==> src/rtl/fetch_ctrl.sv <==
// ---------------------------------------------------------------------------
// fetch_ctrl
//
// Purpose:
//   Instruction-fetch sequencing for a single-issue pipeline. Decides, every
//   cycle, what the external PC register loads and whether it may load at
//   all. Redirects come from EX (branch/jump) or from the exception logic
//   (trap). If instruction memory has not returned the word at pc_cur, a
//   redirect cannot be applied yet. In that case it is parked in a
//   single-entry pending slot and applied on the next acknowledge.
//
// Ports:
//   clk        in   1  clock, rising edge
//   rst        in   1  asynchronous, active-high reset
//   pc_cur     in  32  current PC register value
//   stall      in   1  hazard hold for sequential fetch (never holds a redirect)
//   br_taken   in   1  EX branch/jump resolved taken (one-cycle pulse)
//   br_target  in  32  branch/jump destination, qualified by br_taken
//   trap       in   1  exception request (one-cycle pulse)
//   imem_ack   in   1  instruction word for pc_cur returned this cycle
//   pc_next    out 32  PC register load value
//   pc_pause   out  1  PC register hold (1 = keep value)
//   imem_req   out  1  fetch request for pc_cur
//   flush      out  1  kill IF/ID this cycle
//   redir_cnt  out 16  saturating count of applied redirects
//
// The control outputs are purely combinational from state, pending slot and
// inputs. The PC register would otherwise lose a cycle on every redirect.
// ---------------------------------------------------------------------------
module fetch_ctrl #(
  parameter logic [31:0] RESET_VEC = 32'h0000_0000,
  parameter logic [31:0] TRAP_VEC  = 32'h0000_1000
) (
  input  logic        clk,
  input  logic        rst,
  input  logic [31:0] pc_cur,
  input  logic        stall,
  input  logic        br_taken,
  input  logic [31:0] br_target,
  input  logic        trap,
  input  logic        imem_ack,
  output logic [31:0] pc_next,
  output logic        pc_pause,
  output logic        imem_req,
  output logic        flush,
  output logic [15:0] redir_cnt
);

  typedef enum logic [1:0] {
    BOOT = 2'b00,
    RUN  = 2'b01,
    PEND = 2'b10
  } state_t;

  state_t      state_r;
  state_t      state_s;
  logic [31:0] pend_tgt_r;
  logic [31:0] pend_tgt_s;
  logic        pend_is_trap_r;
  logic        pend_is_trap_s;
  logic [15:0] redir_cnt_r;

  // Request classification (independent of state)
  logic        bad_align_s;
  logic        req_s;
  logic        req_trap_s;
  logic [31:0] req_tgt_s;

  // Pending slot after merging this cycle's request (used in PEND)
  logic [31:0] merge_tgt_s;
  logic        merge_trap_s;

  // A redirect reached the PC this cycle (pc_pause=0 with a new target)
  logic        apply_s;

  // Classify this cycle's redirect request; a misaligned branch target is handled as a trap.
  always_comb begin
    bad_align_s = br_taken & (br_target[1:0] != 2'b00);
    req_s       = trap | br_taken;
    req_trap_s  = trap | bad_align_s;
    if (req_trap_s) begin
      req_tgt_s = TRAP_VEC;
    end else begin
      req_tgt_s = br_target;
    end
  end

  // Merge a new request into the pending slot: traps always win; a branch
  // replaces a parked branch (newest wins) but never a parked trap.
  always_comb begin
    merge_tgt_s  = pend_tgt_r;
    merge_trap_s = pend_is_trap_r;
    if (req_trap_s) begin
      merge_tgt_s  = TRAP_VEC;
      merge_trap_s = 1'b1;
    end else if (br_taken && !pend_is_trap_r) begin
      merge_tgt_s  = br_target;
      merge_trap_s = 1'b0;
    end else begin
      merge_tgt_s  = pend_tgt_r;
      merge_trap_s = pend_is_trap_r;
    end
  end

  // Next-state and output decode.
  always_comb begin
    state_s        = state_r;
    pend_tgt_s     = pend_tgt_r;
    pend_is_trap_s = pend_is_trap_r;
    pc_next        = RESET_VEC;
    pc_pause       = 1'b1;
    imem_req       = 1'b0;
    flush          = 1'b0;
    apply_s        = 1'b0;
    case (state_r)
      BOOT: begin
        // One idle cycle so the PC register settles on RESET_VEC before fetch.
        state_s = RUN;
      end
      RUN: begin
        imem_req = 1'b1;
        if (req_s) begin
          // Redirects ignore stall; they flush regardless of ack.
          flush   = 1'b1;
          pc_next = req_tgt_s;
          if (imem_ack) begin
            pc_pause = 1'b0;
            apply_s  = 1'b1;
          end else begin
            pc_pause       = 1'b1;
            pend_tgt_s     = req_tgt_s;
            pend_is_trap_s = req_trap_s;
            state_s        = PEND;
          end
        end else begin
          pc_next = pc_cur + 32'd4;
          if (imem_ack && !stall) begin
            pc_pause = 1'b0;
          end else begin
            pc_pause = 1'b1;
          end
        end
      end
      PEND: begin
        imem_req = 1'b1;
        pc_next  = merge_tgt_s;
        if (imem_ack) begin
          pc_pause       = 1'b0;
          flush          = 1'b1;
          apply_s        = 1'b1;
          pend_tgt_s     = 32'h0000_0000;
          pend_is_trap_s = 1'b0;
          state_s        = RUN;
        end else begin
          pc_pause       = 1'b1;
          flush          = 1'b0;
          pend_tgt_s     = merge_tgt_s;
          pend_is_trap_s = merge_trap_s;
        end
      end
      default: begin
        state_s = BOOT;
      end
    endcase
  end

  // State and pending-slot registers; reset discards any parked redirect.
  always_ff @(posedge clk or posedge rst) begin
    if (rst) begin
      state_r        <= BOOT;
      pend_tgt_r     <= 32'h0000_0000;
      pend_is_trap_r <= 1'b0;
    end else begin
      state_r        <= state_s;
      pend_tgt_r     <= pend_tgt_s;
      pend_is_trap_r <= pend_is_trap_s;
    end
  end

  // Saturating count of redirects that reached the PC.
  always_ff @(posedge clk or posedge rst) begin
    if (rst) begin
      redir_cnt_r <= 16'h0000;
    end else if (apply_s && (redir_cnt_r != 16'hFFFF)) begin
      redir_cnt_r <= redir_cnt_r + 16'd1;
    end else begin
      redir_cnt_r <= redir_cnt_r;
    end
  end

  assign redir_cnt = redir_cnt_r;

endmodule

==> config.mk <==
export PLATFORM = ihp-sg13g2
export DESIGN_NAME = fetch_ctrl
export DESIGN_NICKNAME = d
export VERILOG_FILES = /design/src/rtl/fetch_ctrl.sv
export SDC_FILE = /design/constraint.sdc
export NUM_CORES = 1
export LEC_CHECK = 0
export BUFFER_PORTS_ARGS = -buffer_cell sg13g2_buf_2
export CAP_MARGIN = 20
export CORE_MARGIN = 20
export CORE_UTILIZATION = 53
export CTS_CLUSTER_DIAMETER = 60
export CTS_CLUSTER_SIZE = 6
export DETAILED_ROUTE_END_ITERATION = 12
export GPL_ROUTABILITY_DRIVEN = 0
export HOLD_SLACK_MARGIN = 0.02
export PLACE_DENSITY_LB_ADDON = 0.08
export SLEW_MARGIN = 20
export SYNTH_ARGS = -nofsm -noshare
export SYNTH_HDL_FRONTEND = slang
export SYNTH_SLANG_ARGS = --single-unit
==> constraint.sdc <==
create_clock -name clk -period 1.3 [get_ports clk]
set_input_delay 0.13 -clock clk [delete_from_list [all_inputs] [get_ports clk]]
set_output_delay 0.13 -clock clk [all_outputs]
set_load 0.01 [all_outputs]
==> results list, run 1 <==
- Well-Tap Cells: 0
* Crit-path cells: nor2b_2 > a22oi_1 > nor2_2 > buf_1 > a221oi_1 > nand3_1 > buf_2
- HP Start: br_target[2]
* Metal4 WL: 637 um
* Clock tree sinks: 51
- Vias in the first global route: 3611
* Proportion of synthesized chip area in sequential cells: 41.4%
* Core region area: 10900 sq um
- Cell type with the largest total area after synthesis: sg13g2_dfrbpq_1
- Adding up every negative setup slack in the final design gives -2.66 ns.
* Period utilisation layout: 110%
- The number of antenna violations at the first check in global routing came to 0.
- Area grow syn2layout: 32.2%
- Kind of start point of the critical path: flop
- Clock tree root driver cell: sg13g2_buf_4
* Max-cap violations: 0
- Maximum level of the CTS H-tree: 3
- Remaining global-route overflow: 0
- Startpoint of the worst-slack reg-to-reg timing path: state_r[0]$_DFFE_PP0P_
- Counting flops and latches in the post-synthesis netlist gives 51.
- Required time worst endpoint: 1.17 ns
* Least-Margin Pin Slew: 0.248 ns
- The run finished, with violations left.
* Number of top-level pins: 121
- Using the TritonRoute via totals, the vias-per-cell ratio works out to 5.97.
* Fraction of post-synthesis cell area in the top cell type by area: 41.4%
- The final count of hold timing violations is 0.
- The worst hold path belongs to the class input pin to flop.
- For hold timing, the worst endpoint is pend_tgt_r[2]$_DFFE_PP0P_.
* Total of buffers placed on input and output ports: 120
- In this run, placement finished with an instance count of 584.
- The critical path is of the flop to output pin type.
* Total of endpoints with negative setup slack in the final report: 30
- Remaining max-slew budget at the tightest pin: 90.1%
* Initial standard-cell utilization of the core: 55.5%
- Max-slew violation count: 0
- Number of nets with antenna violations after detailed routing: 0
- CP Data Arrival Time: 1.29 ns
- For the worst flop-to-flop path, the logic depth is 8.
* Half-perimeter wire length of the detailed placement result: 12.7 mm
- Cell area after synthesis: 6040 sq um
* Die Footprint: 21500 sq um
- Post-route setup slack: -0.124 ns
- In this run the critical register-to-register path is captured at pend_tgt_r[4]$_DFFE_PP0P_.
* Inserted Clock Buffers: 9
- For this run, the leading register cell type out of synthesis is sg13g2_dfrbpq_1.
- In this run the power density over the cells is 580 nW/um^2.
* Total vias in the final route: 3623
- Number of unique standard cell types used by synthesis: 29
- Worst Hold Depth: 3
- Mean cell area of the mapped netlist: 14.8 sq um
* Worst clock skew: 0.00569 ns
- In this run the worst path has a maximum fanout of 5.
* Nets: 674
- Critical path's slowest cell: sg13g2_dfrbpq_2
- Failing checks: negative setup slack
- R2r setup slk: 0.08 ns
- Main area contributors after synthesis: sg13g2_dfrbpq_1, sg13g2_a22oi_1, sg13g2_o21ai_1
- Fmax achieved: 0.702 GHz
- TritonCTS built the clock tree.
* WL per Instance: 25.8 um
- After layout, the minimum clock period comes to 1.42 ns.
* Metal3 layer wire length in the routed design: 6.71 mm
* Cell leakage power: 228 nW
* # fillers: 532
- Power comes to 4.63 mW.
- Clock latency on the worst-skew pair, taken at its later pin, is 0.24 ns.
- The floorplan has 27 rows.
* Clock transition at the registers of the reported paths: 0.05 ns
- The first global-routing pass estimated 23.5 mm of wire.
- Capturing element type of the critical path: output pin
* Diode count: 0
* Net count of the mapped netlist: 479
- Horiz. Die Dim: 147 um
- In the final layout, the share of cells above drive strength 1 is 30.3%.
* Sum of routed wire length over all layers: 15.7 mm
- DRT Metal2 WL: 8.33 mm
* Global Route Usage Sum: 9.59%
- Detailed-routing iteration count for the pre-antenna-repair pass: 4
- Unrepaired setup endpoints after global routing: true
* Pin count of the biggest net entering global routing: 9
* Largest voltage drop on the vdd net: 0.00872 V
* Remaining design rule violation count: 0
* Initial drt markers: 215
- Syn. warnings: 1
- Die H: 147 um
* Post-synthesis cell count: 409
* Max stage delay on crit path: 0.21 ns
- Bufs on Longest Clock Path: 2
- The finished layout holds 607 standard cells, fillers aside.
- Pins over their fanout limit: 0
area by class of cell:
| class | count | area, sq um | share of cell area (%) |
|---|---|---|---|
| inverters | 38 | 207 | 2.59 |
| multi-input cells | 294 | 3170 | 39.8 |
| clock buffers | 9 | 131 | 1.64 |
| clock inverters | 5 | 27.2 | 0.341 |
| flip-flops and latches | 51 | 2500 | 31.3 |
| repair buffers | 210 | 1940 | 24.3 |
metal layers:
layer / GRT usage (%) / vias to the layer above / part of all wire (%)
Metal4: 0.193 / 0 / 4.1
Metal5: 0 / - / 0
Metal2: 24.6 / 1658 / 53
Metal1: - / 1867 / -
Metal3: 14.8 / 98 / 43
report_power, final:
group	switching (mW)	internal (mW)
registers	0.156	2.56
logic	0.660	0.639
clock network	0.353	0.267
synth_stat cells (13+ instances only):
master,number
sg13g2_a21o_1,17
sg13g2_a22oi_1,48
sg13g2_buf_1,19
sg13g2_dfrbpq_1,51
sg13g2_inv_1,38
sg13g2_nand2_1,33
sg13g2_nand2b_1,22
sg13g2_nand3_1,19
sg13g2_nand4_1,18
sg13g2_nor2_1,13
sg13g2_o21ai_1,36
sg13g2_xnor2_1,21
sg13g2_xor2_1,20
registers in the layout, summed over array words and instances (netlist names):
signal,count
pend_tgt_r,32
state_r,2
pend_is_trap_r,1
redir_cnt,16
cell families after synthesis:
family | share of synthesized area [%]
muxes | 1.20
buffers and inverters | 7.00
DFF | 41.4
and+or+nand+nor | 21.9
xor gates and xnor gates | 9.86
AOI/OAI and AO/OA | 18.7
cells in the final DEF (no fill, tap or decap), types with 2 or more instances in the layout:
master	n
sg13g2_dfrbpq_1	49
sg13g2_inv_1	43
sg13g2_nor2_2	2
sg13g2_and2_1	9
sg13g2_nor2b_2	3
sg13g2_a21oi_1	4
sg13g2_a221oi_1	2
sg13g2_buf_2	146
sg13g2_a21o_1	17
sg13g2_buf_4	19
sg13g2_and3_1	3
sg13g2_nand3_1	19
sg13g2_nand2_1	33
sg13g2_xnor2_1	21
sg13g2_nor4_2	5
sg13g2_nand4_1	18
sg13g2_buf_1	49
sg13g2_nor3_1	3
sg13g2_dfrbpq_2	2
sg13g2_nor2_1	11
sg13g2_mux2_1	4
sg13g2_nand2b_1	22
sg13g2_nor4_1	2
sg13g2_nor3_2	2
sg13g2_nor2b_1	4
sg13g2_and4_1	3
sg13g2_a22oi_1	48
sg13g2_buf_8	5
sg13g2_or4_1	2
sg13g2_xor2_1	20
sg13g2_o21ai_1	36
worst max-delay path by stage:
stage	from	to	slack [ns]	depth (start not counted)
floorplan	pc_cur[2]	pc_next[31]	0.03	6
detailed placement	pc_cur[14]	pc_next[21]	-0.14	9
global placement	pc_cur[14]	pc_next[22]	-0.08	9
finish	state_r[0]$_DFFE_PP0P_	pc_next[31]	-0.12	7
CTS	state_r[0]$_DFFE_PP0P_	pc_next[25]	-0.12	8
global route	state_r[0]$_DFFE_PP0P_	pc_next[31]	-0.22	7
critical path: cells and delay by family (launching register included):
family / cells / cell delay, ns
simple gates: 3 / 0.35
compound gates: 2 / 0.30
flops: 1 / 0.21
buf+inv: 2 / 0.20
through the flow:
step / cell area [sq um] / utilization (%) / hold WS [ns] / worst slack (ns)
2_1_floorplan: 6040 / - / 0.241 / 0.0263
3_3_place_gp: 7620 / 70.1 / 0.269 / -0.0835
3_5_place_dp: 7620 / 70.1 / 0.266 / -0.141
4_1_cts: 7890 / 72.5 / 0.0621 / -0.118
5_1_grt: 7980 / 73.4 / 0.0535 / -0.221
6_report: 7980 / 73.4 / 0.0727 / -0.124
repair_timing:
action | CTS | global route
resized for setup | 19 | 11
hold buffers | 0 | 0
setup buffers | 4 | 6
endpoints found under the setup margin | 30 | 63
pin swaps | 14 | 15
cloned | 0 | 0
No activity file was read; power rests on OpenSTA's default activity.
==> inputs of run 2 (changes only) <==
--- a/config.mk
+++ b/config.mk
@@ -7,6 +7,7 @@
 export LEC_CHECK = 0
 export BUFFER_PORTS_ARGS = -buffer_cell sg13g2_buf_2
 export CAP_MARGIN = 20
+export CORE_ASPECT_RATIO = 1.4
 export CORE_MARGIN = 20
 export CORE_UTILIZATION = 53
 export CTS_CLUSTER_DIAMETER = 60
==> results list, run 2 (synthesis gave the netlist of run 1 again) <==
* Result of the run: complete, but fails checks
- Failing checks: negative setup slack
- The overall via count from detail_route is 3924 (+8.3%).
- Total Power: 4.91 mW (+6.0%)
- The worst slack on hold paths came to 0.0755 ns (+0.00282 ns).
* Vias in the first global route: 3731 (+3.3%)
- Leaving out fill and tap cells, the most frequent cells in the layout are sg13g2_buf_2, sg13g2_buf_1, sg13g2_a22oi_1, sg13g2_dfrbpq_1, sg13g2_inv_1.
* Bufs on Longest Clock Path: 2 (unchanged)
* Metal3 layer wire length in the routed design: 6.60 mm (-1.6%)
- The pin count of the biggest net entering global routing came to 9 (unchanged).
- The final cell count without fillers is 630 (+3.8%).
* Minimum clock period: 1.48 ns (+0.0564 ns)
* Inserted Clock Buffers: 9 (unchanged)
- Clock latency of the later-clocked register in the worst-skew pair: 0.24 ns (about the same)
- Clock tree root driver cell: sg13g2_buf_4
- The fraction of the core area covered by cells at the end of the flow came to 78.9% (+5.5 points).
- Number of nets with antenna violations after detailed routing: 0 (unchanged)
- The switching share of total power was 25.9% (+0.68 points).
* Multi-input gate area in the final layout: 3190 sq um (+0.57%)
- The mean number of vias per cell was 6.23 (+4.4%).
* Global Route Usage Sum: 10.2% (+0.59 points)
- The first-pass GRT wire length was 25.0 mm (+6.7%).
* Number of buffers added to fix hold violations after cts: 0 (unchanged)
- The total length of routed Metal4 wires came to 1.18 mm (+86%).
- Startpoint of the worst-slack reg-to-reg timing path: state_r[0]$_DFFE_PP0P_
- The final design instance area without fill was 8560 sq um (+7.3%).
- The wire length reported by the detailed router came to 17.0 mm (+8.2%).
* Capturing element type of the critical path: output pin
- Largest voltage drop on the vdd net: 0.00941 V (+7.8%)
* Total of buffers placed on input and output ports: 120 (unchanged)
- Unrepaired setup endpoints after global routing: true
- Switching power: 1.27 mW (+8.9%)
- Remaining max-slew budget at the tightest pin: 90.5% (+0.34 points)
* Cell count after placement: 586 (+0.34%)
- The height of the chip came to 166 um (+13%).
- The number of nets in the layout is 697 (+3.4%).
- The minimum setup slack in the final design was -0.181 ns (-0.0564 ns).
* Initial antenna violation count: 0 (unchanged)
- The slowest stage of the critical path is the sg13g2_dfrbpq_2 cell.
- The number of rows in the core area is 32 (+19%).
* Crit. Startpoint: state_r[0]$_DFFE_PP0P_
- Among the stages of the critical path, the cell type that occurs most often is sg13g2_buf_2.
- Critical-path maximum fanout: 6 (+1)
- Share of post-route cells with drive strength above 1: 31.0% (+0.64 points)
* Register area: 2510 sq um (+0.22%)
- The core region area is 10900 sq um (-0.17%).
* Fmax achieved: 0.675 GHz (-3.8%)
- The flip-flop count of the largest register, all copies and words added is 32 (unchanged).
* CP Data Arrival Time: 1.35 ns (+0.06 ns)
* Diode count: 0 (unchanged)
* Area grow syn2layout: 41.8%
* Required time worst endpoint: 1.17 ns (about the same)
- The path class of the tightest hold or removal check is input pin to flop.
* Share of total power in sequential cells: 55.3% (-3.3 points)
- The number of endpoints failing setup at the final stage is 56 (+87%).
* Least-Margin Pin Slew: 0.239 ns (-0.00858 ns)
- Period utilisation layout: 114% (+4.3 points)
- The worst slack after detailed placement came to -0.104 ns (+0.0367 ns).
* Half-perimeter wire length of the detailed placement result: 12.9 mm (+1.7%)
* Pins over their fanout limit: 0 (unchanged)
- Crit-path cells: buf_2 > nand2b_1 > nor2_2 > nor2b_2 > buf_8 > buf_16 > a22oi_1 > o21ai_1 > buf_2
- Buffers & Inverters on Critical Path: 4 (+2)
- The final count of hold timing violations came to 0 (unchanged).
- The die area was 21700 sq um (+0.56%).
- Number of top-level pins: 121 (unchanged)
* Initial drt markers: 288 (+34%)
* Power density of the placed cells: 574 nW/um^2 (-1.2%)
- The largest incremental delay on the critical path came to 0.21 ns (about the same).
- TritonCTS built the clock tree.
- The number of filler cells placed in the layout came to 441 (-17%).
* Aggregate negative setup slack: -4.71 ns (-2.05 ns)
- Combinational Power Share: 31.6% (+3.6 points)
- Initial standard-cell utilization of the core: 55.6% (+0.093 points)
- Horiz. Die Dim: 130 um (-11%)
* Detailed-routing iteration count for the pre-antenna-repair pass: 5 (+1)
- The wire length per cell was 26.9 um (+4.3%).
- The sum of overflow across all layers after global routing was 0 (unchanged).
* Max-cap violations: 0 (unchanged)
- Worst setup path class: flop to output pin
* Clock transition at the registers of the reported paths: 0.05 ns (about the same)
* Maximum level of the CTS H-tree: 3 (unchanged)
* HP Start: br_target[24]
- Most frequent standard cell in the layout excluding fill and tap cells: sg13g2_buf_2
* Clock network fraction of total power: 13.1% (-0.3 points)
- The number of sinks handled by clock tree synthesis came to 51 (unchanged).
- pend_tgt_r holds more flip-flops than any other register.
- Well-Tap Cells: 0 (unchanged)
* Internal Power: 3.64 mW (+5.0%)
- The number of slew-limit violations in the final report was 0 (unchanged).
* Total placed instance area: 7670 sq um (+0.60%)
- The Metal2 routed wirelength after detailed routing was 9.18 mm (+10%).
- Kind of start point of the critical path: flop
- The leakage power summed over all cells was 217 nW (-4.8%).
* Worst clock skew: 0.00759 ns (+0.00190 ns)
- Remaining design rule violation count: 0 (unchanged)
* Kind of cell adding the most delay to the critical path: buffers and inverters
## run 2: cell types whose count changed in the layout (fill, tap and decap cells not counted), moves of 2 or more
cell and delta:
sg13g2_nor2_2 +2, sg13g2_buf_8 +18, sg13g2_buf_4 -4, sg13g2_buf_2 -15, sg13g2_buf_16 +4, sg13g2_dfrbpq_2 +3
sg13g2_dfrbpq_1 -3, sg13g2_buf_1 +20, sg13g2_nor2_1 -2
## run 2: what timing repair did
action                     CTS  global route
gates resized for setup     38            36
setup buffers               16            22
pin swaps                   19            30
setup endpoints to repair   35            76
## run 2: tightest hold or removal path, stage by stage
cell	delay, ns
sg13g2_buf_2	0.06
sg13g2_a22oi_1	0.06
sg13g2_inv_1	0.03
## run 2: path summary, 6_finish.rpt
kind / to / slack (ns) / depth (start not counted)
max reg2reg: pend_tgt_r[19]$_DFFE_PP0P_ / -0.06 / 9
min reg2reg: pend_tgt_r[0]$_DFFE_PP0P_ / 0.28 / 1
min: pend_tgt_r[24]$_DFFE_PP0P_ / 0.08 / 3
max in group asynchronous: redir_cnt[14]$_DFFE_PP0P_ / 0.63 / 4
min in group asynchronous: pend_tgt_r[15]$_DFFE_PP0P_ / 0.16 / 2
max: pc_next[2] / -0.18 / 9
## run 2: power by group through the flow
stage                     clock [mW]  sequential (mW)  combinational [mW]
after floorplan                    0             2.71               0.693
after global placement             0             2.72                1.23
after CTS                      0.643             2.71                1.40
after global routing           0.712             2.74                1.68
final                          0.644             2.72                1.55
after detailed placement           0             2.74                1.26
## run 2: metal layers
metal,GRT usage (%),vias to the layer above,part of all wire (%)
Metal3,13.9,192,39
Metal5,0,-,0
Metal1,-,1911,-
Metal4,0.345,0,7.0
Metal2,28.5,1821,54
## run 2: final cells by class
cell class | instances | area share, %
Clock inverter | 5 | 0.318
Sequential cell | 51 | 29.3
Multi-Input combinational cell | 294 | 37.3
Clock buffer | 9 | 1.53
Timing Repair Buffer | 233 | 29.2
Inverter | 38 | 2.42
==> inputs of run 3 (changes only) <==
==> constraint.sdc (replaced) <==
create_clock -name clk -period 1.7 [get_ports clk]
set_input_delay 0.17 -clock clk [delete_from_list [all_inputs] [get_ports clk]]
set_output_delay 0.17 -clock clk [all_outputs]
set_load 0.01 [all_outputs]
==> results list, run 3 (synthesis gave the netlist of run 1 again) <==
- The iteration count of the initial detailed-routing pass was 5 (unchanged).
- The height of the chip was 166 um (unchanged).
- Half-perimeter wire length of the detailed placement result: 12.5 mm (-3.1%)
- CTS tree: built
- The library cell used most frequently in the layout, excluding fill and tap cells, is sg13g2_buf_2.
- Clock latency of the later-clocked register in the worst-skew pair: 0.23 ns (about the same)
- The die area is 21700 sq um (unchanged).
- In this run the clock root is driven by a sg13g2_buf_4.
- Fin. Hold Viols: 0 (unchanged)
- Metal2 is the most crowded layer.
- The CTS H-tree depth was 3 (unchanged).
- The global routing usage summed across all routing layers is 9.48% (-0.70 points).
* Kind of cell adding the most delay to the critical path: simple AND/OR/NAND/NOR gates
* Total placed instance area: 7280 sq um (-5.1%)
- The pin count of the biggest net entering global routing was 9 (unchanged).
* Global routing Metal2 resource utilization: 25.6% (-2.9 points)
- The tap cell count is 0 (unchanged).
- The number of filler cells placed in the layout is 571 (+29%).
* Unrepaired setup endpoints after global routing: false
- Pins over their fanout limit: 0 (unchanged)
- Final Util: 69.4% (-9.5 points)
- Remaining max-slew budget at the tightest pin: 86.4% (-4.1 points)
- The areal power density over the cells is 463 nW/um^2 (-19%).
- The worst setup path is of the input pin to output pin kind.
- Kind of start point of the critical path: input pin
* Inserted Clock Buffers: 9 (unchanged)
- The transition time at the pin with the least slew margin is 0.341 ns (+0.102 ns).
* Core region area: 10900 sq um (unchanged)
- The final-layout setup total negative slack is 0 ns (+4.71 ns).
* Ratio of routed vias to standard cells: 6.19 (-0.67%)
- The first-pass GRT wire length is 23.1 mm (-7.9%).
- The number of buffers added on ports was 120 (unchanged).
- The number of sinks handled by clock tree synthesis is 51 (unchanged).
- Initial antenna violation count: 0 (unchanged)
- The Metal3 global-route usage is 13.7% (-0.21 points).
- The number of slew-limit violations in the final report was 0 (unchanged).
* Max stage delay on crit path: 0.30 ns (+0.09 ns)
- The count of inserted antenna diode cells was 0 (unchanged).
- Share of post-route cells with drive strength above 1: 26.6% (-4.4 points)
- The post-detailed-route count of antenna-violating nets was 0 (unchanged).
- The maximum number of buffers from clock root to sink is 2 (unchanged).
- Minimum clock period: 1.62 ns
- The wire length per cell came to 26.8 um (-0.48%).
- Number of top-level pins: 121 (unchanged)
* Worst clock skew: 0.00675 ns (-0.000841 ns)
- The sum of overflow across all layers after global routing is 0 (unchanged).
- The clock transition at the registers of the reported paths is 0.05 ns (about the same).
- Crit path depth: 8 (-1)
- Largest voltage drop on the vdd net: 0.00349 V (-63%)
- The internal reg-to-reg setup slack came to 0.25 ns (+0.31 ns).
- The worst path arrival time was 1.45 ns (+0.10 ns).
- Capturing element type of the critical path: output pin
* Total vias in the final route: 3539 (-9.8%)
* Remaining design rule violation count: 0 (unchanged)
- The initial DRC count is 209 (-27%).
- The largest driver fanout on the critical path came to 8 (+2).
- Static timing analysis puts the maximum clock frequency at 0.618 GHz.
* Nets: 639 (-8.3%)
- Total Power: 3.49 mW (-29%)
- Result of the run: finished, final reports clean
- The wire length reported by the detailed router is 15.3 mm (-9.6%).
- Max-cap violations: 0 (unchanged)
* Critical path's slowest cell: sg13g2_nor3_2
* Initial standard-cell utilization of the core: 55.6% (unchanged)
* Area grow syn2layout: 24.8%
- Worst Hold Depth: 3 (unchanged)
* Register with the most flip-flops: pend_tgt_r
* Vias in the first global route: 3472 (-6.9%)
- Required time worst endpoint: 1.53 ns (+0.36 ns)
- Metal4 layer usage reported by global route: 0.237% (-0.11 points)
* Largest register FFs: 32 (unchanged)
* R2R cell count: 8 (-1)
* Final hold slack: 0.117 ns (+0.0412 ns)
- Crit-path cells: buf_2 > nand4_1 > buf_1 > nor3_2 > nand4_1 > xnor2_1 > o21ai_1 > buf_2
* Buffers & Inverters on Critical Path: 3 (-1)
- The path class of the tightest hold or removal check is input pin to flop.
- The leakage power summed over all cells came to 244 nW (+12%).
* Cell row count: 32 (unchanged)
- Leaving out fill and tap cells, the most frequent cells in the layout are sg13g2_buf_2, sg13g2_dfrbpq_1, sg13g2_a22oi_1, sg13g2_inv_1, sg13g2_buf_1.
- Dividing the final minimum period by the clock period gives 95.3%.
- The horizontal extent of the die was 130 um (unchanged).
* Total of endpoints with negative setup slack in the final report: 0 (-100%)
- Post-route cell area: 7540 sq um (-12%)
==> run 3: cell types whose count changed in the layout (fill, tap and decap cells not counted), moves of 3 or more <==
cell	before	now
sg13g2_dfrbpq_2	5	2
sg13g2_nor2_2	4	1
sg13g2_buf_8	23	1
sg13g2_nor4_1	2	5
sg13g2_buf_1	69	43
sg13g2_dfrbpq_1	46	49
sg13g2_buf_16	4	0
sg13g2_nor2_1	9	12
sg13g2_nor4_2	5	2
sg13g2_buf_4	15	10
==> run 3: worst register-to-register path, stage by stage (launching register included) <==
cell,delay (ns)
sg13g2_dfrbpq_2,0.23
sg13g2_buf_8,0.09
sg13g2_nor2b_2,0.12
sg13g2_buf_1,0.12
sg13g2_a21oi_1,0.14
sg13g2_nor4_1,0.22
sg13g2_buf_1,0.16
sg13g2_nand3_1,0.10
sg13g2_mux2_1,0.15
==> run 3: per-stage QoR <==
stage | std cells | worst slack (ns)
after global routing | 572 | 0.00448
after floorplan | 409 | 0.346
after global placement | 551 | 0.133
after detailed placement | 551 | 0.102
final | 572 | 0.0807
after CTS | 567 | 0.0281
==> run 3: path summary, 6_finish.rpt <==
check / startpoint / endpoint
worst max register to register: state_r[0]$_DFFE_PP0P_ / redir_cnt[14]$_DFFE_PP0P_
max in group asynchronous: rst / redir_cnt[8]$_DFFE_PP0P_
worst min register to register: pend_tgt_r[0]$_DFFE_PP0P_ / pend_tgt_r[0]$_DFFE_PP0P_
worst min-delay path: br_target[5] / pend_tgt_r[5]$_DFFE_PP0P_
worst max-delay path: pc_cur[3] / pc_next[15]
min in group asynchronous: rst / pend_tgt_r[3]$_DFFE_PP0P_
==> run 3: what timing repair did <==
action	CTS	global route
setup endpoints to repair	23	23
pin swaps	0	2
setup buffers	2	5
gates resized for setup	6	8
hold buffers	0	0
cloned	0	0
==> run 3: area by class of cell <==
| class | count | area (sq um) | area share, % |
|---|---|---|---|
| inverters | 38 | 207 | 2.75 |
| multi-input cells | 294 | 3140 | 41.7 |
| flip-flops and latches | 51 | 2500 | 33.2 |
| clock inverters | 5 | 27.2 | 0.361 |
| clock buffers | 9 | 131 | 1.73 |
| repair buffers | 175 | 1530 | 20.3 |
==> run 3: power breakdown <==
| part | switching, mW | total (mW) | internal [mW] |
|---|---|---|---|
| registers | 0.121 | 2.08 | 1.96 |
| logic | 0.486 | 0.929 | 0.442 |
| clock network | 0.277 | 0.482 | 0.205 |
| total | 0.885 | 3.49 | 2.60 |
==> run 3: metal layers <==
layer | vias to the layer above | routed length (um)
Metal1 | 1796 | -
Metal2 | 1621 | 8260
Metal3 | 122 | 6330
Metal4 | 0 | 737
Metal5 | - | 0
